**config.mk**
```make
export PLATFORM = asap7
export DESIGN_NAME = pipeline_hazard_ctrl_flat
export DESIGN_NICKNAME = d
export VERILOG_FILES = /design/src/rtl/pipeline_hazard_ctrl_if.sv /design/src/rtl/pipeline_hazard_ctrl.sv /design/src/flat_wrapper.sv
export SDC_FILE = /design/constraint.sdc
export NUM_CORES = 1
export LEC_CHECK = 0
export ABC_AREA = 1
export ABC_CLOCK_PERIOD_IN_PS = 480
export BUFFER_PORTS_ARGS = -buffer_cell BUFx2_ASAP7_75t_R
export CORE_MARGIN = 1
export CORE_UTILIZATION = 40
export CORNER = WC
export CTS_CLUSTER_SIZE = 8
export DETAILED_ROUTE_END_ITERATION = 8
export PLACE_DENSITY = 0.69
export SYNTH_ARGS = -nofsm -noshare
export SYNTH_HDL_FRONTEND = slang
export SYNTH_SLANG_ARGS = --single-unit
```
**constraint.sdc**
```tcl
# times in ps, capacitances in fF
create_clock -name clk -period 480 [get_ports clk]
set_input_delay 24 -clock clk [delete_from_list [all_inputs] [get_ports clk]]
set_output_delay 24 -clock clk [all_outputs]
set_load 10 [all_outputs]
```
**src/rtl/pipeline_hazard_ctrl_if.sv**
```systemverilog
// Handshake bundle between the datapath (master) and pipeline_hazard_ctrl (slave).
// Carries the hazard-detection inputs and the stage enable/flush/forward outputs.
interface pipeline_hazard_ctrl_if #(
   parameter int CNT_W = 16
);
   logic [4:0]       id_rs;
   logic [4:0]       id_rt;
   logic             id_use_rs;
   logic             id_use_rt;
   logic [4:0]       ex_rd;
   logic             ex_regwrite;
   logic             ex_memread;
   logic [4:0]       mem_rd;
   logic [4:0]       wb_rd;
   logic             mem_regwrite;
   logic             wb_regwrite;
   logic [4:0]       ex_rs;
   logic [4:0]       ex_rt;
   logic             branch_taken;
   logic             dmem_req;
   logic             dmem_ready;
   logic             pc_en;
   logic             ifid_en;
   logic             idex_en;
   logic             exmem_en;
   logic             memwb_en;
   logic             ifid_flush;
   logic             idex_flush;
   logic             memwb_flush;
   logic [1:0]       fwd_a;
   logic [1:0]       fwd_b;
   logic [CNT_W-1:0] stall_cnt;
   logic             err;

   modport master (
      output id_rs, id_rt, id_use_rs, id_use_rt, ex_rd, ex_regwrite, ex_memread,
             mem_rd, wb_rd, mem_regwrite, wb_regwrite, ex_rs, ex_rt,
             branch_taken, dmem_req, dmem_ready,
      input  pc_en, ifid_en, idex_en, exmem_en, memwb_en,
             ifid_flush, idex_flush, memwb_flush, fwd_a, fwd_b, stall_cnt, err
   );

   modport slave (
      input  id_rs, id_rt, id_use_rs, id_use_rt, ex_rd, ex_regwrite, ex_memread,
             mem_rd, wb_rd, mem_regwrite, wb_regwrite, ex_rs, ex_rt,
             branch_taken, dmem_req, dmem_ready,
      output pc_en, ifid_en, idex_en, exmem_en, memwb_en,
             ifid_flush, idex_flush, memwb_flush, fwd_a, fwd_b, stall_cnt, err
   );
endinterface

```
**src/rtl/pipeline_hazard_ctrl.sv**
```systemverilog
// 5-stage pipeline sequencer: stage enables/flushes, load-use/RAW stalls, dmem freeze.
// Optional EX forwarding selects when FORWARD_EN is defined.
module pipeline_hazard_ctrl #(
   parameter int MEM_TIMEOUT = 64,
   parameter int CNT_W       = 16
) (
   input logic                  clk,
   input logic                  rst,
   pipeline_hazard_ctrl_if.slave bus
);
   localparam int WAIT_W = $clog2(MEM_TIMEOUT) + 1;

   typedef enum logic [1:0] {
      RUN      = 2'd0,
      MEM_WAIT = 2'd1,
      ERR      = 2'd2
   } state_e;

   state_e           state_q, state_d;
   logic [WAIT_W-1:0] wait_q, wait_d;
   logic [CNT_W-1:0]  stall_q, stall_d;
   logic              br_pend_q, br_pend_d;
   logic              hazard_s;
   logic              branch_s;
   logic              pc_en_s, ifid_en_s, idex_en_s, exmem_en_s, memwb_en_s;
   logic              ifid_flush_s, idex_flush_s, memwb_flush_s;
   logic [1:0]        fwd_a_s, fwd_b_s;

   function automatic logic src_match(input logic [4:0] src, input logic rd_en,
                                      input logic [4:0] dst, input logic wr);
      return rd_en && (src != 5'd0) && (src == dst) && wr;
   endfunction

   function automatic logic [1:0] fwd_sel(input logic [4:0] src,
                                          input logic [4:0] m_rd, input logic m_wr,
                                          input logic [4:0] w_rd, input logic w_wr);
      if (m_wr && (m_rd == src) && (src != 5'd0)) begin
         return 2'b01;
      end else if (w_wr && (w_rd == src) && (src != 5'd0)) begin
         return 2'b10;
      end else begin
         return 2'b00;
      end
   endfunction

`ifdef FORWARD_EN
   // With forwarding only a load directly ahead of its consumer needs a bubble.
   assign hazard_s = bus.ex_memread &
                     (src_match(bus.id_rs, bus.id_use_rs, bus.ex_rd, bus.ex_regwrite) |
                      src_match(bus.id_rt, bus.id_use_rt, bus.ex_rd, bus.ex_regwrite));
   assign fwd_a_s  = rst ? 2'b00 : fwd_sel(bus.ex_rs, bus.mem_rd, bus.mem_regwrite,
                                           bus.wb_rd, bus.wb_regwrite);
   assign fwd_b_s  = rst ? 2'b00 : fwd_sel(bus.ex_rt, bus.mem_rd, bus.mem_regwrite,
                                           bus.wb_rd, bus.wb_regwrite);
`else
   logic unused_ex_src_s;
   assign unused_ex_src_s = ^{bus.ex_rs, bus.ex_rt, bus.ex_memread};
   assign hazard_s = src_match(bus.id_rs, bus.id_use_rs, bus.ex_rd,  bus.ex_regwrite)  |
                     src_match(bus.id_rs, bus.id_use_rs, bus.mem_rd, bus.mem_regwrite) |
                     src_match(bus.id_rs, bus.id_use_rs, bus.wb_rd,  bus.wb_regwrite)  |
                     src_match(bus.id_rt, bus.id_use_rt, bus.ex_rd,  bus.ex_regwrite)  |
                     src_match(bus.id_rt, bus.id_use_rt, bus.mem_rd, bus.mem_regwrite) |
                     src_match(bus.id_rt, bus.id_use_rt, bus.wb_rd,  bus.wb_regwrite);
   assign fwd_a_s  = 2'b00;
   assign fwd_b_s  = 2'b00;
`endif

   // A branch seen while frozen is replayed on the first RUN cycle.
   assign branch_s = bus.branch_taken | br_pend_q;

   // Next-state and control-output decode.
   always_comb begin
      pc_en_s       = 1'b0;
      ifid_en_s     = 1'b0;
      idex_en_s     = 1'b0;
      exmem_en_s    = 1'b0;
      memwb_en_s    = 1'b0;
      ifid_flush_s  = 1'b0;
      idex_flush_s  = 1'b0;
      memwb_flush_s = 1'b0;
      state_d       = state_q;
      wait_d        = {WAIT_W{1'b0}};
      br_pend_d     = br_pend_q;
      if (rst) begin
         state_d = RUN;
      end else begin
         case (state_q)
            RUN: begin
               if (bus.dmem_req && !bus.dmem_ready) begin
                  memwb_en_s    = 1'b1;
                  memwb_flush_s = 1'b1;
                  state_d       = MEM_WAIT;
               end else begin
                  br_pend_d  = 1'b0;
                  idex_en_s  = 1'b1;
                  exmem_en_s = 1'b1;
                  memwb_en_s = 1'b1;
                  if (branch_s) begin
                     pc_en_s      = 1'b1;
                     ifid_en_s    = 1'b1;
                     ifid_flush_s = 1'b1;
                     idex_flush_s = 1'b1;
                  end else if (hazard_s) begin
                     idex_flush_s = 1'b1;
                  end else begin
                     pc_en_s   = 1'b1;
                     ifid_en_s = 1'b1;
                  end
               end
            end
            MEM_WAIT: begin
               if (bus.branch_taken) begin
                  br_pend_d = 1'b1;
               end else begin
                  br_pend_d = br_pend_q;
               end
               if (bus.dmem_ready) begin
                  pc_en_s    = 1'b1;
                  ifid_en_s  = 1'b1;
                  idex_en_s  = 1'b1;
                  exmem_en_s = 1'b1;
                  memwb_en_s = 1'b1;
                  state_d    = RUN;
               end else begin
                  memwb_en_s    = 1'b1;
                  memwb_flush_s = 1'b1;
                  if (wait_q == WAIT_W'(MEM_TIMEOUT - 1)) begin
                     state_d = ERR;
                  end else begin
                     wait_d = wait_q + WAIT_W'(1);
                  end
               end
            end
            ERR: begin
               memwb_flush_s = 1'b1;
            end
            default: begin
               state_d = RUN;
            end
         endcase
      end
   end

   // Stall counter saturates at all-ones.
   always_comb begin
      if (!pc_en_s && (stall_q != {CNT_W{1'b1}})) begin
         stall_d = stall_q + CNT_W'(1);
      end else begin
         stall_d = stall_q;
      end
   end

   // State and counter registers.
   always_ff @(posedge clk or posedge rst) begin
      if (rst) begin
         state_q   <= RUN;
         wait_q    <= {WAIT_W{1'b0}};
         stall_q   <= {CNT_W{1'b0}};
         br_pend_q <= 1'b0;
      end else begin
         state_q   <= state_d;
         wait_q    <= wait_d;
         stall_q   <= stall_d;
         br_pend_q <= br_pend_d;
      end
   end

   assign bus.pc_en       = pc_en_s;
   assign bus.ifid_en     = ifid_en_s;
   assign bus.idex_en     = idex_en_s;
   assign bus.exmem_en    = exmem_en_s;
   assign bus.memwb_en    = memwb_en_s;
   assign bus.ifid_flush  = ifid_flush_s;
   assign bus.idex_flush  = idex_flush_s;
   assign bus.memwb_flush = memwb_flush_s;
   assign bus.fwd_a       = fwd_a_s;
   assign bus.fwd_b       = fwd_b_s;
   assign bus.stall_cnt   = stall_q;
   assign bus.err         = (state_q == ERR);
endmodule

```
**src/flat_wrapper.sv**
```systemverilog
// flat-port wrapper written by rule: the top's interface ports become plain ports
module pipeline_hazard_ctrl_flat 
#(
   parameter int MEM_TIMEOUT = 64,
   parameter int CNT_W       = 16
)
  (clk, rst, bus_id_rs, bus_id_rt, bus_id_use_rs, bus_id_use_rt, bus_ex_rd, bus_ex_regwrite, bus_ex_memread, bus_mem_rd, bus_wb_rd, bus_mem_regwrite, bus_wb_regwrite, bus_ex_rs, bus_ex_rt, bus_branch_taken, bus_dmem_req, bus_dmem_ready, bus_pc_en, bus_ifid_en, bus_idex_en, bus_exmem_en, bus_memwb_en, bus_ifid_flush, bus_idex_flush, bus_memwb_flush, bus_fwd_a, bus_fwd_b, bus_stall_cnt, bus_err);
  pipeline_hazard_ctrl_if #(.CNT_W(CNT_W)) bus_i ();
  input logic clk;
  input logic rst;
  input wire logic [$bits(bus_i.id_rs)-1:0] bus_id_rs;
  input wire logic [$bits(bus_i.id_rt)-1:0] bus_id_rt;
  input wire logic [$bits(bus_i.id_use_rs)-1:0] bus_id_use_rs;
  input wire logic [$bits(bus_i.id_use_rt)-1:0] bus_id_use_rt;
  input wire logic [$bits(bus_i.ex_rd)-1:0] bus_ex_rd;
  input wire logic [$bits(bus_i.ex_regwrite)-1:0] bus_ex_regwrite;
  input wire logic [$bits(bus_i.ex_memread)-1:0] bus_ex_memread;
  input wire logic [$bits(bus_i.mem_rd)-1:0] bus_mem_rd;
  input wire logic [$bits(bus_i.wb_rd)-1:0] bus_wb_rd;
  input wire logic [$bits(bus_i.mem_regwrite)-1:0] bus_mem_regwrite;
  input wire logic [$bits(bus_i.wb_regwrite)-1:0] bus_wb_regwrite;
  input wire logic [$bits(bus_i.ex_rs)-1:0] bus_ex_rs;
  input wire logic [$bits(bus_i.ex_rt)-1:0] bus_ex_rt;
  input wire logic [$bits(bus_i.branch_taken)-1:0] bus_branch_taken;
  input wire logic [$bits(bus_i.dmem_req)-1:0] bus_dmem_req;
  input wire logic [$bits(bus_i.dmem_ready)-1:0] bus_dmem_ready;
  output wire logic [$bits(bus_i.pc_en)-1:0] bus_pc_en;
  output wire logic [$bits(bus_i.ifid_en)-1:0] bus_ifid_en;
  output wire logic [$bits(bus_i.idex_en)-1:0] bus_idex_en;
  output wire logic [$bits(bus_i.exmem_en)-1:0] bus_exmem_en;
  output wire logic [$bits(bus_i.memwb_en)-1:0] bus_memwb_en;
  output wire logic [$bits(bus_i.ifid_flush)-1:0] bus_ifid_flush;
  output wire logic [$bits(bus_i.idex_flush)-1:0] bus_idex_flush;
  output wire logic [$bits(bus_i.memwb_flush)-1:0] bus_memwb_flush;
  output wire logic [$bits(bus_i.fwd_a)-1:0] bus_fwd_a;
  output wire logic [$bits(bus_i.fwd_b)-1:0] bus_fwd_b;
  output wire logic [$bits(bus_i.stall_cnt)-1:0] bus_stall_cnt;
  output wire logic [$bits(bus_i.err)-1:0] bus_err;
  assign bus_i.id_rs = bus_id_rs;
  assign bus_i.id_rt = bus_id_rt;
  assign bus_i.id_use_rs = bus_id_use_rs;
  assign bus_i.id_use_rt = bus_id_use_rt;
  assign bus_i.ex_rd = bus_ex_rd;
  assign bus_i.ex_regwrite = bus_ex_regwrite;
  assign bus_i.ex_memread = bus_ex_memread;
  assign bus_i.mem_rd = bus_mem_rd;
  assign bus_i.wb_rd = bus_wb_rd;
  assign bus_i.mem_regwrite = bus_mem_regwrite;
  assign bus_i.wb_regwrite = bus_wb_regwrite;
  assign bus_i.ex_rs = bus_ex_rs;
  assign bus_i.ex_rt = bus_ex_rt;
  assign bus_i.branch_taken = bus_branch_taken;
  assign bus_i.dmem_req = bus_dmem_req;
  assign bus_i.dmem_ready = bus_dmem_ready;
  assign bus_pc_en = bus_i.pc_en;
  assign bus_ifid_en = bus_i.ifid_en;
  assign bus_idex_en = bus_i.idex_en;
  assign bus_exmem_en = bus_i.exmem_en;
  assign bus_memwb_en = bus_i.memwb_en;
  assign bus_ifid_flush = bus_i.ifid_flush;
  assign bus_idex_flush = bus_i.idex_flush;
  assign bus_memwb_flush = bus_i.memwb_flush;
  assign bus_fwd_a = bus_i.fwd_a;
  assign bus_fwd_b = bus_i.fwd_b;
  assign bus_stall_cnt = bus_i.stall_cnt;
  assign bus_err = bus_i.err;
  pipeline_hazard_ctrl #(.MEM_TIMEOUT(MEM_TIMEOUT), .CNT_W(CNT_W)) u_core (.clk(clk), .rst(rst), .bus(bus_i));
endmodule
```
# [After elaboration in Yosys (flattened, before gate mapping)]
# Cells that the tools add are included.
[classes] add_sub_neg=2 n_eq_ne=15 muxes=36 n_bitwise=7 n_reduce_logical=25
[ops] op="$eq 5x5->1" count=6
[ops] op="$mux 7" count=4
[ops] op="$mux 1" count=23
[ops] op="$add 16x1->16 const B" count=1
[ops] op="$logic_and 1x1->1" count=16
[ops] op="$ne 16x16->1 const B" count=1
[ops] op="$reduce_bool 5->1" count=2
[ops] op="$mux 2" count=4
[ops] op="$add 7x1->7 const B" count=1
[ops] op="$eq 7x6->1 const B" count=1
[ops] op="$ne 2x2->1 const B" count=3
[ops] op="$or 1x1->1" count=6
[ops] op="$pmux 1 s2" count=3
[ops] op="$pmux 2 s3" count=1
[ops] op="$ne 4x3->1 const B" count=1
[ops] op="$reduce_and 4->1" count=1
[ops] op="$ne 3x2->1 const B" count=1
[ops] op="$pmux 1 s3" count=1
[ops] op="$reduce_and 3->1" count=1
[ops] op="$eq 2x1->1 const B" count=1
[ops] op="$eq 2x2->1 const B" count=1
[ops] op="$logic_not 1->1" count=2
[ops] op="$logic_not 2->1" count=1
[ops] op="$reduce_bool 2->1" count=1
[ops] op="2 further kinds" count=2
[totals] regBits=26 input_bits=46 out_inout_bits=29 wordCells=89

# [Logic depth before layout (Yosys ltp)]
# Gate-level depths: netlist (run 1).
[logic_depth] depth_word=16 ltp_mapped=13 mapped_depth_nobuf=12

# [Worst setup path after synthesis (run 1)]
# Ideal clock, no wire load.
[synth_timing] path_type="input to output" startpoint="input rst" endpoint="output bus_pc_en" arrival_time_ps=505.2 path_slack_ps=-49.2 cell_stages=7 path_cell_list="INVx1 OA21x2 BUFx3 INVx1 AOI21x1 BUFx6f BUFx2"
[synth_between] elab_chain_len=1
[synth_rtl] element="start: declaration" line="flat_wrapper.sv:10" rtl="input logic rst;"
[synth_rtl] element="$mux 1"
[synth_rtl] element="end: declaration" line="flat_wrapper.sv:27" rtl="output wire logic [$bits(bus_i.pc_en)-1:0] bus_pc_en;"
# Every way passes these cells.

# [Worst setup path after layout (run 1)]
[layout_timing] startpoint="register u_core.stall_q[1] (netlist: u_core.bus.stall_cnt[1])" endpoint="register u_core.stall_q[4] (netlist: u_core.bus.stall_cnt[4])"
[layout_between] elab_chain_len=2 elab_cells_between_ends=3 classes_between="1 x add/sub; 1 x eq/ne; 1 x reduce/logical"
[layout_rtl] element="start: declaration" line="pipeline_hazard_ctrl.sv:21" rtl="logic [CNT_W-1:0] stall_q, stall_d;"
[layout_rtl] element="start signal: assignment" line="pipeline_hazard_ctrl.sv:158" rtl="stall_q <= {CNT_W{1'b0}};"
[layout_rtl] element="start signal: assignment" line="pipeline_hazard_ctrl.sv:163" rtl="stall_q <= stall_d;"
[layout_rtl] element="branches (longest 2 deep; another with $add 16x1->16)"
# Parallel ways; which one is timed is not known.
# A chain may end at the register's enable or synchronous reset.

==> results of run 1 <==
-- critical path, cell delays in order (launching register included) --
cell and delay, ps:
DFFASRHQNx1 122, NOR3x2 41, NAND3x2 33, NOR3x2 35
NAND3x2 42, NOR2x2 35, NAND2x2 29, NOR2x2 25
BUFx3 43, OAI21x1 24, OAI21x1 20
-- layout by cell type, fill, tap and decap left out, types with 2 or more instances in the layout --
master        n
NAND3x1       7
TIEHIx1      26
AOI21x1       7
INVx1        43
NOR3x2        2
DFFASRHQNx1  26
INVx2        11
XOR2x2       16
NOR2x1       27
OA21x2        4
OR2x2         3
BUFx3         2
AO21x1       11
NAND2x1      33
TIELOx1       4
NOR3x1        6
AND2x2        2
XNOR2x2       9
OAI21x1      37
BUFx6f        3
INVx3         2
NAND3x2       3
AND3x1       16
NOR2x2        3
BUFx2        72
NAND2x2       4
XNOR2x1       5
-- power groups by stage --
stage          clock network, uW  logic (uW)  registers, uW
6_report                    25.4         119           48.6
2_1_floorplan                  0        93.6           51.0
4_1_cts                     25.9         116           48.8
3_3_place_gp                   0         114           50.1
5_1_grt                     27.3         124           49.1
3_5_place_dp                   0         115           50.3
-- cell type report --
cell class                 count  area [sq um]
fill                         489          44.6
inverter                      56          2.67
tie                           30          1.31
tap                           70          2.04
sequential                    26          9.86
multi-input combinational    200          23.6
clock buffer                   4         0.394
timing repair buffer          75          5.85
-- logic make-up after synthesis --
family | share of synthesized area
other | 0.00236
DFF | 0.266
buffers and inverters | 0.103
AOI/OAI and AO/OA | 0.182
xor gates and xnor gates | 0.132
and+or+nand+nor | 0.315
-- synthesized netlist by cell type, types with 2 or more instances --
library cell,instances,area [sq um]
XOR2x2,16,2.57
BUFx2,7,0.510
NAND3x1,7,1.12
NOR3x2,2,0.583
NOR2x2,2,0.292
AOI21x1,7,0.816
XNOR2x2,9,1.44
NOR3x1,6,0.962
AND2x2,2,0.175
OR2x2,3,0.262
DFFASRHQNx1,26,9.86
NOR2x1,28,2.45
INVx2,10,0.583
INVx1,45,1.97
AO21x1,11,0.962
OA21x2,4,0.408
XNOR2x1,5,0.875
OAI21x1,37,4.32
BUFx6f,4,0.583
AND3x1,16,1.40
NAND3x2,3,0.875
NAND2x1,35,3.06
-- metal layers --
metal / vias up / track usage / part of all wire
M1: 1069 / - / -
M6: 0 / 0 / 0
M7: - / 0 / 0
M5: 0 / 0.0187 / 0.034
M3: 131 / 0.121 / 0.48
M2: 1458 / 0.141 / 0.39
M4: 22 / 0.0195 / 0.092
-- metrics by stage --
stage	setup WS, ps	total power, uW
2_1_floorplan	-5.10	145
3_3_place_gp	20.6	164
3_5_place_dp	15.3	165
4_1_cts	-5.44	191
5_1_grt	3.10	200
6_report	27.0	193
-- what timing repair did --
action,CTS,global route
setup buffers,2,6
gates cloned,0,1
endpoints found under the hold margin,0,0
pin swaps,0,2
hold buffers,0,0
resized for setup,4,6
setup endpoints to repair,2,16
-- how the worst min path moves through the flow --
stage                           startpoint               end  slack (ps)  depth (start not counted)
after floorplan                        rst  u_core.br_pend_q          41                          1
after global placement    u_core.wait_q[6]  u_core.wait_q[6]          98                          2
after detailed placement  u_core.wait_q[6]  u_core.wait_q[6]          98                          2
after CTS                              rst  u_core.br_pend_q           4                          3
after global routing                   rst  u_core.br_pend_q         0.4                          3
final                                  rst  u_core.br_pend_q           6                          3
-- state kept, by name, summed over array words and instances (netlist names) --
register,count
u_core.state_q,2
u_core.bus.stall_cnt,16
u_core.br_pend_q,1
u_core.wait_q,7
==> results.md, run 1 <==
- Synth Instances: 295
- Slew @ Worst Pin: between 150 and 200 ps
- Via count: 2680
- Diodes inserted: 0
- Final Critical Period: approximately 450 ps
- Worst hold slack: 5.60 ps
- Num ports: 75
- Highest Clock Rate: 2210 MHz
- Slew headroom: 0.412
- Reg power frac: 0.252
- GRT overflow: 0
- Switching Share: 0.510
- Power share of the clock group: 0.132
- Crit path from: u_core.bus.stall_cnt[1]
- Routed Antenna Nets: 0
- CP Class: reg -> reg
- Synth warnings: 1
- Share of cells above drive strength 1: 0.355
- Placed inst area: 44.3 sq um
- Max-cap violation count: 0
- TNS Setup: 0 ps
- Comb power frac: 0.617
- Initial Utilization: 0.410
- Critical path fanouts, max: 5
- Flops & latches, synth: 26
- Clock slew at reported path FFs: 67 ps
- M4 routed WL: 62 um
- Syn Area/Cell: 0.126 sq um
- Slew Viols, Final: 0
- Cells after DPL: ~450
- Req. time, crit path: 554 ps
- Crit Reg-Reg Endpoint: u_core.bus.stall_cnt[4]
- HP Class: in -> reg
- I/O Buffers: 59
- Pwr dens: 4210 nW/um^2
- Die Wd: 11.6 um
- RSZ-0062 raised after global routing: false
- Row cnt: 35
- DR DRC count: 0
- WL M2: approximately 260 um
- Post-DP HPWL: 565 um
- Pin count of the biggest net entering global routing: 30
- Netlist cell types: 32
- Worst R2R Start: u_core.bus.stall_cnt[1]
- Fin cells: 461
- Routability cong.: 0.538
- Final Util: 0.507
- Crit share post-route: 0.944
- Outcome: complete, no violations
- Worst reg2reg setup slack: 27 ps
- FFs w/ async S/R, synth: 1.00
- Psw: 98.3 uW
- Drt total wl: 672 um
- Final nets: around 440
- Worst r2r path cells: 10
- Final Hold Viols: 0
- Violation count after the first detailed-routing iteration: 23
- Synthesized area: between 30 and 40 sq um
- # setup viols final: 0
- Leak: 0.470 uW
- Skew final: ~8 ps
- Critical Path Sink: u_core.bus.stall_cnt[4]
- Cell internal pwr: 94.1 uW
- First drt pass iteration count: 3
- CTS Sinks: 26
- First-pass GRT wire length: 1120 um
- Worst Setup End Kind: register
- Startpoint Class: register
- Finished Cell Area: 45.8 sq um
- Clock root cell: BUFx2
- H-tree Lvls: 1
- WL per Instance: 1.46 um
- CTS Buf Count: 3
- CTS max path bufs: 2
- DIE HEIGHT: 11.6 um
- Total GRT Usage: 0.0614
- Clock Latency Late Sink: approximately 76 ps
- Post-synthesis sequential area ratio: 0.266
- Vias in the first global route: 2587
- TritonCTS clock tree: done
- Synth Flop Type: DFFASRHQNx1
- Routed vias/inst: around 5.8
- DIE AREA: 135 sq um
- Area Growth Syn to Fin: 23.4%
- M3 wire len: 323 um
- Core ar.: 90.3 sq um
- CP arrival: roughly 530 ps
- Worst IR drop on VDD: 2.81 mV
Power figures use the tool's default switching activity.
==> run 2: changes to the inputs <==
--- a/config.mk
+++ b/config.mk
@@ -5,15 +5,14 @@
 export SDC_FILE = /design/constraint.sdc
 export NUM_CORES = 1
 export LEC_CHECK = 0
-export ABC_AREA = 1
-export ABC_CLOCK_PERIOD_IN_PS = 480
+export ABC_CLOCK_PERIOD_IN_PS = 460
 export BUFFER_PORTS_ARGS = -buffer_cell BUFx2_ASAP7_75t_R
 export CORE_MARGIN = 1
 export CORE_UTILIZATION = 40
 export CORNER = WC
 export CTS_CLUSTER_SIZE = 8
 export DETAILED_ROUTE_END_ITERATION = 8
-export PLACE_DENSITY = 0.69
+export PLACE_DENSITY = 0.68
 export SYNTH_ARGS = -nofsm -noshare
 export SYNTH_HDL_FRONTEND = slang
 export SYNTH_SLANG_ARGS = --single-unit
==> constraint.sdc (replaced) <==
# times in ps, capacitances in fF
create_clock -name clk -period 460 [get_ports clk]
set_input_delay 23 -clock clk [delete_from_list [all_inputs] [get_ports clk]]
set_output_delay 23 -clock clk [all_outputs]
set_load 10 [all_outputs]
==> run 2 against run 1 <==
  * The flow now finishes with violations (setup timing)
  * Utilization rose by 4.5 points
  * Sequential power rose by 15%
  * Die area fell by 19%
  * Count of clock-buffer cells in the layout fell by 1
  * Register-to-register slack got worse by 94 ps
  * Total power rose by 3.7%
  * Maximum frequency fell by 14%
  * Critical path depth fell by 3
==> results.md, run 2 <==
- Synth Instances: just over 200
- Most common cell after layout, fill and taps aside: BUFx2
- FFs w/ async S/R, synth: 1.00
- Synthesized area: 28.6 sq um
- Adder-cell area share of the yosys netlist: 0
- H-tree Lvls: 1
- Synth top area share: 0.345
- Post-synth top cells: INVx1, XNOR2x2, DFFASRHQNx1, OA211x2, OR3x1
- Final Hold Viols: 0
- Post-synthesis sequential area ratio: 0.345
- Drt total wl: 587 um
- Outcome: finished with violations
- Clock Latency Late Sink: 78 ps
- TritonCTS clock tree: done
- WL per Instance: 1.50 um
- Critical path fanouts, max: 4
- Slew headroom: 0.440
- HP Class: in -> reg
- Leak: 0.419 uW
- Pin count of the biggest net entering global routing: 27
- DIE AREA: 109 sq um
- First drt pass iteration count: 3
- Area Growth Syn to Fin: 36.0%
- I/O Buffers: 59
- Final nets: around 380
- Worst reg2reg setup slack: -67 ps
- # setup viols final: 15
- Share of cells above drive strength 1: 0.542
- Setup Slack @ Placement: -50.9 ps
- Row cnt: 31
- Routed Antenna Nets: 0
- Core ar.: 70.5 sq um
- CTS max path bufs: 2
- Via count: 2235
- Hold endpoint: u_core.br_pend_q
- Max FFs per register: 16
- Worst R2R Start: u_core.bus.stall_cnt[0]
- Fillers: around 410
- CTS Sinks: 26
- Startpoint Class: register
- Pwr dens: around 5100 nW/um^2
- Diodes inserted: 0
- Routability cong.: between 0.5 and 0.6
- Netlist cell types: 32
- Slew Viols, Final: 0
- Synth Flop Type: DFFASRHQNx1
- Worst IR drop on VDD: 2.05 mV
- Sequential Area: 9.86 sq um
- Failing checks: setup timing
- Final Util: 0.552
- Clock root cell: BUFx2
- Worst Setup End Kind: register
- Clock slew at reported path FFs: 75 ps
- Leading area contributor after synthesis: DFFASRHQNx1
- Area of the multi-input gates: approximately 17 sq um
- Post-DP HPWL: roughly 460 um
- Syn Area/Cell: roughly 0.14 sq um
- Top post-synthesis cells by area: DFFASRHQNx1, XNOR2x2, OA211x2
- Slew @ Worst Pin: 179 ps
- Final Critical Period: approximately 530 ps
- Largest family of logic cells by synthesized area: XOR/XNOR gates
- Synth warnings: 1
- GRT overflow: 0
- Compound-Gate Fraction of Synth Area: 0.131
- Hold Startpoint: bus_dmem_req
- Total GRT Usage: 0.0661
- Num ports: 75
- Post-synthesis simple-gate area fraction: 0.207
- XOR/XNOR Fraction of Synth Area: 0.240
- Commonest non-fill, non-tap cells in the layout: BUFx2, XNOR2x2, INVx1, DFFASRHQNx1, TIEHIx1
- Initial Utilization: 0.406
- CTS Buf Count: 3
- Req. time, crit path: 510 ps
- Routed vias/inst: 5.70
- DR DRC count: 0
- Setup slack after layout: -67.1 ps
- Vias in the first global route: 2200
- Crit share post-route: 1.15
- Die Wd: 10.5 um
- Skew final: 10.9 ps
- RSZ-0062 raised after global routing: true
- Violation count after the first detailed-routing iteration: 102
- Highest Clock Rate: 1900 MHz
- DIE HEIGHT: ~10 um
- Worst r2r path cells: 7
- Hold path depth: 4
- Flops & latches, synth: 26
- First-pass GRT wire length: 965 um
- CP Class: reg -> reg
- Crit Reg-Reg Endpoint: u_core.bus.stall_cnt[12]
- Max-cap violation count: 0
- CP arrival: 577 ps
- Crit path from: u_core.bus.stall_cnt[0]
## run 2: worst max path at each step
stage | to | slack (ps) | depth (start not counted)
5_1_grt | u_core.bus.stall_cnt[12] | -78 | 7
2_1_floorplan | u_core.bus.stall_cnt[9] | -85 | 7
3_3_place_gp | u_core.bus.stall_cnt[1] | -46 | 6
6_report | u_core.bus.stall_cnt[12] | -67 | 7
4_1_cts | u_core.bus.stall_cnt[13] | -59 | 6
3_5_place_dp | u_core.bus.stall_cnt[1] | -51 | 6
## run 2: repair_timing
action	4_1_cts	5_1_grt
endpoints found under the setup margin	18	19
pin swaps	3	8
hold endpoints to repair	2	0
setup buffers	6	6
cloned	0	1
hold buffers	5	0
resized for setup	8	5
## run 2: power by group
part / leakage, uW / internal (uW) / total, uW / switching [uW]
Clock: 0.00389 / 6.11 / 22.4 / 16.3
Sequential: 0.0539 / 51.1 / 55.7 / 4.61
Combinational: 0.361 / 47.5 / 122 / 73.9
## run 2: per-stage QoR
step	hold slack (ps)	setup TNS, ps	power [uW]	cell area [sq um]	cells
2_1_floorplan	11.9	-1082	145	29.9	235
6_report	2.36	-648	200	38.9	392
4_1_cts	0.147	-729	198	38.4	386
5_1_grt	0.740	-789	207	38.9	392
3_3_place_gp	46.9	-538	174	37.1	371
3_5_place_dp	46.4	-621	175	37.1	371
## run 2: metal layers
metal	track usage	part of all wire	vias to the layer above	wire, um
M7	0	0	-	0
M6	0	0	0	0
M5	0.0275	0.058	0	34
M4	0.0187	0.083	45	49
M3	0.136	0.50	121	293
M2	0.141	0.36	1177	210
M1	-	-	892	-
## run 2: layout make-up
class                      count  area share
timing repair buffer         100       0.194
tap                           62      0.0465
clock buffer                   3     0.00562
sequential                    26       0.253
clock inverter                 1     0.00187
multi-input combinational    138       0.428
inverter                      32      0.0375
tie                           30      0.0337
## run 2: kinds of logic (layout without fill, tap and decap cells)
kind of cell | Yosys count | after routing
xor gates and xnor gates | 42 | 42
DFF | 26 | 26
other | 2 | 30
AOI/OAI and AO/OA | 32 | 32
buffers and inverters | 42 | 136
and+or+nand+nor | 63 | 64
## run 2: critical path, cell delays in order (launching register included)
cell         delay, ps
DFFASRHQNx1        107
OR5x2               92
OR4x2               68
OR3x1               63
NOR2x1              31
AOI21x1             30
OA211x2             64
XNOR2x2             44
==> run 3: changes to the inputs <==
--- a/config.mk
+++ b/config.mk
@@ -5,14 +5,14 @@
 export SDC_FILE = /design/constraint.sdc
 export NUM_CORES = 1
 export LEC_CHECK = 0
-export ABC_CLOCK_PERIOD_IN_PS = 460
+export ABC_CLOCK_PERIOD_IN_PS = 480
 export BUFFER_PORTS_ARGS = -buffer_cell BUFx2_ASAP7_75t_R
 export CORE_MARGIN = 1
 export CORE_UTILIZATION = 40
 export CORNER = WC
 export CTS_CLUSTER_SIZE = 8
 export DETAILED_ROUTE_END_ITERATION = 8
-export PLACE_DENSITY = 0.68
+export PLACE_DENSITY = 0.71
 export SYNTH_ARGS = -nofsm -noshare
 export SYNTH_HDL_FRONTEND = slang
 export SYNTH_SLANG_ARGS = --single-unit
==> constraint.sdc (replaced) <==
# times in ps, capacitances in fF
create_clock -name clk -period 480 [get_ports clk]
set_input_delay 24 -clock clk [delete_from_list [all_inputs] [get_ports clk]]
set_output_delay 24 -clock clk [all_outputs]
set_load 10 [all_outputs]
==> run 3 against run 2 <==
  * The flow still finishes with violations (setup timing)
  * Worst setup slack improved by 28 ps
  * Utilization decreased by 1.4 points
  * Combinational power shrank 8%
  * Largest cell class unchanged
  * Largest power group unchanged
==> results.md, run 3 (synthesis gave the netlist of run 2 again) <==
- First-pass GRT wire length: between 900 and 1000 um
- Clock root cell: BUFx2
- Crit path from: u_core.bus.stall_cnt[4]
- Final Hold Viols: 0
- Final Util: 0.537
- WL M2: 202 um
- Hold Startpoint: bus_dmem_req
- Cells along the critical path: OR5x2, OR4x2, OR3x1, OR3x2, OA211x2, XNOR2x1
- Via count: 2149
- Routability cong.: 0.518
- Fillers: 408
- Sequential Area: 9.86 sq um
- Leak: roughly 0.40 uW
- First drt pass iteration count: 3
- # setup viols final: 14
- Slew Viols, Final: 0
- Req. time, crit path: 527 ps
- Cells after DPL: between 300 and 400
- Worst path max stage delay: 107 ps
- Pwr dens: 5060 nW/um^2
- Final Critical Period: 519 ps
- Most common cell after layout, fill and taps aside: BUFx2
- Fin cells: 380
- Die Wd: between 10 and 15 um
- Startpoint Class: register
- Row cnt: 31
- Area of the multi-input gates: around 17 sq um
- M3 wire len: 261 um
- Core ar.: 70.5 sq um
- Worst hold slack: 10.3 ps
- Pin count of the biggest net entering global routing: 27
- Crit share post-route: 1.08
- I/O Buffers: 59
- RSZ-0062 raised after global routing: true
- Initial Utilization: 0.406
- Routed Antenna Nets: 0
- Crit path max-delay family: simple AND/OR/NAND/NOR gates
- M4 routed WL: 57 um
- Setup slack after layout: -39.1 ps
- TritonCTS clock tree: done
- Max-cap violation count: 0
- Total GRT Usage: 0.0630
- Post-DP HPWL: about 450 um
- CTS Buf Count: 3
- Diodes inserted: 0
- Outcome: finished with violations
- Skew final: slightly below 9 ps
- Failing checks: setup timing
- Highest Clock Rate: 1930 MHz
- Final nets: 365
- Routed vias/inst: 5.66
- Clock slew at reported path FFs: 69 ps
- DR DRC count: 0
- HP Class: in -> reg
- Clock Latency Late Sink: 77 ps
- H-tree Lvls: 1
- CP Class: reg -> reg
- Max FFs per register: 16
- Drt total wl: 548 um
- Num ports: 75
- CTS Sinks: 26
- Crit-path slowest cell: DFFASRHQNx1
- DIE AREA: 109 sq um
- GRT overflow: 0
- Share of cells above drive strength 1: 0.522
- Worst R2R Start: u_core.bus.stall_cnt[4]
- Slew headroom: 0.457
- Buffers & Inverters on Critical Path: 0
- Area Growth Syn to Fin: 32.5%
- WL per Instance: 1.44 um
- Worst IR drop on VDD: 1.91 mV
- Commonest non-fill, non-tap cells in the layout: BUFx2, XNOR2x2, INVx1, DFFASRHQNx1, TIEHIx1
- Worst Setup End Kind: register
- Slew @ Worst Pin: 174 ps
- Critical path fanouts, max: 10
- Vias in the first global route: 2137
- CP arrival: 566 ps
- DIE HEIGHT: 10.5 um
- Violation count after the first detailed-routing iteration: 31
- CTS max path bufs: 2
==> run 3: metrics by stage <==
stage	TNS [ps]	cell area (sq um)	power, uW	setup slack [ps]
after floorplan	-802	29.9	138	-65.4
after global placement	-279	36.7	166	-25.6
after detailed placement	-323	36.7	166	-28.7
after CTS	-433	37.6	192	-39.9
after global routing	-608	37.9	199	-50.7
final	-434	37.9	192	-39.1
==> run 3: metal layers <==
layer,global-route usage,vias up,share of wire
M1,-,865,-
M2,0.134,1135,0.37
M3,0.123,116,0.48
M4,0.0276,33,0.10
M5,0.0249,0,0.049
M6,0,0,0
M7,0,-,0
==> run 3: worst paths after layout <==
| path | end | slack [ps] | cells after the start |
|---|---|---|---|
| max reg2reg | u_core.bus.stall_cnt[13] | -39 | 6 |
| min in group asynchronous | u_core.state_q[1] | 40 | 4 |
| min | u_core.br_pend_q | 10 | 4 |
| max | u_core.bus.stall_cnt[13] | -39 | 6 |
| max in group asynchronous | u_core.bus.stall_cnt[11] | 387 | 4 |
| min reg2reg | u_core.bus.stall_cnt[7] | 89 | 1 |
==> run 3: what timing repair did <==
item,4_1_cts,5_1_grt
setup endpoints to repair,17,20
gates resized for setup,4,1
pin swaps,2,1
setup buffers,1,4
hold buffers,5,0
hold endpoints to repair,2,0
==> run 3: layout make-up <==
| cell class | instances | share of cell area |
|---|---|---|
| Clock buffer | 4 | 0.0104 |
| Sequential cell | 26 | 0.260 |
| Multi-Input combinational cell | 137 | 0.436 |
| Tap cell | 62 | 0.0477 |
| Timing Repair Buffer | 89 | 0.173 |
| Tie cell | 30 | 0.0346 |
| Inverter | 32 | 0.0377 |
==> run 3: where the power goes <==
part / total [uW] / internal, uW / switching, uW
Sequential: 53.9 / 48.9 / 4.90
Clock: 25.6 / 10.6 / 15.0
Combinational: 112 / 43.2 / 68.8
==> run 3: tightest hold or removal path: stages <==
cell,delay (ps)
BUFx2,26
NAND2x1,22
AO21x1,33
AOI22x1,15
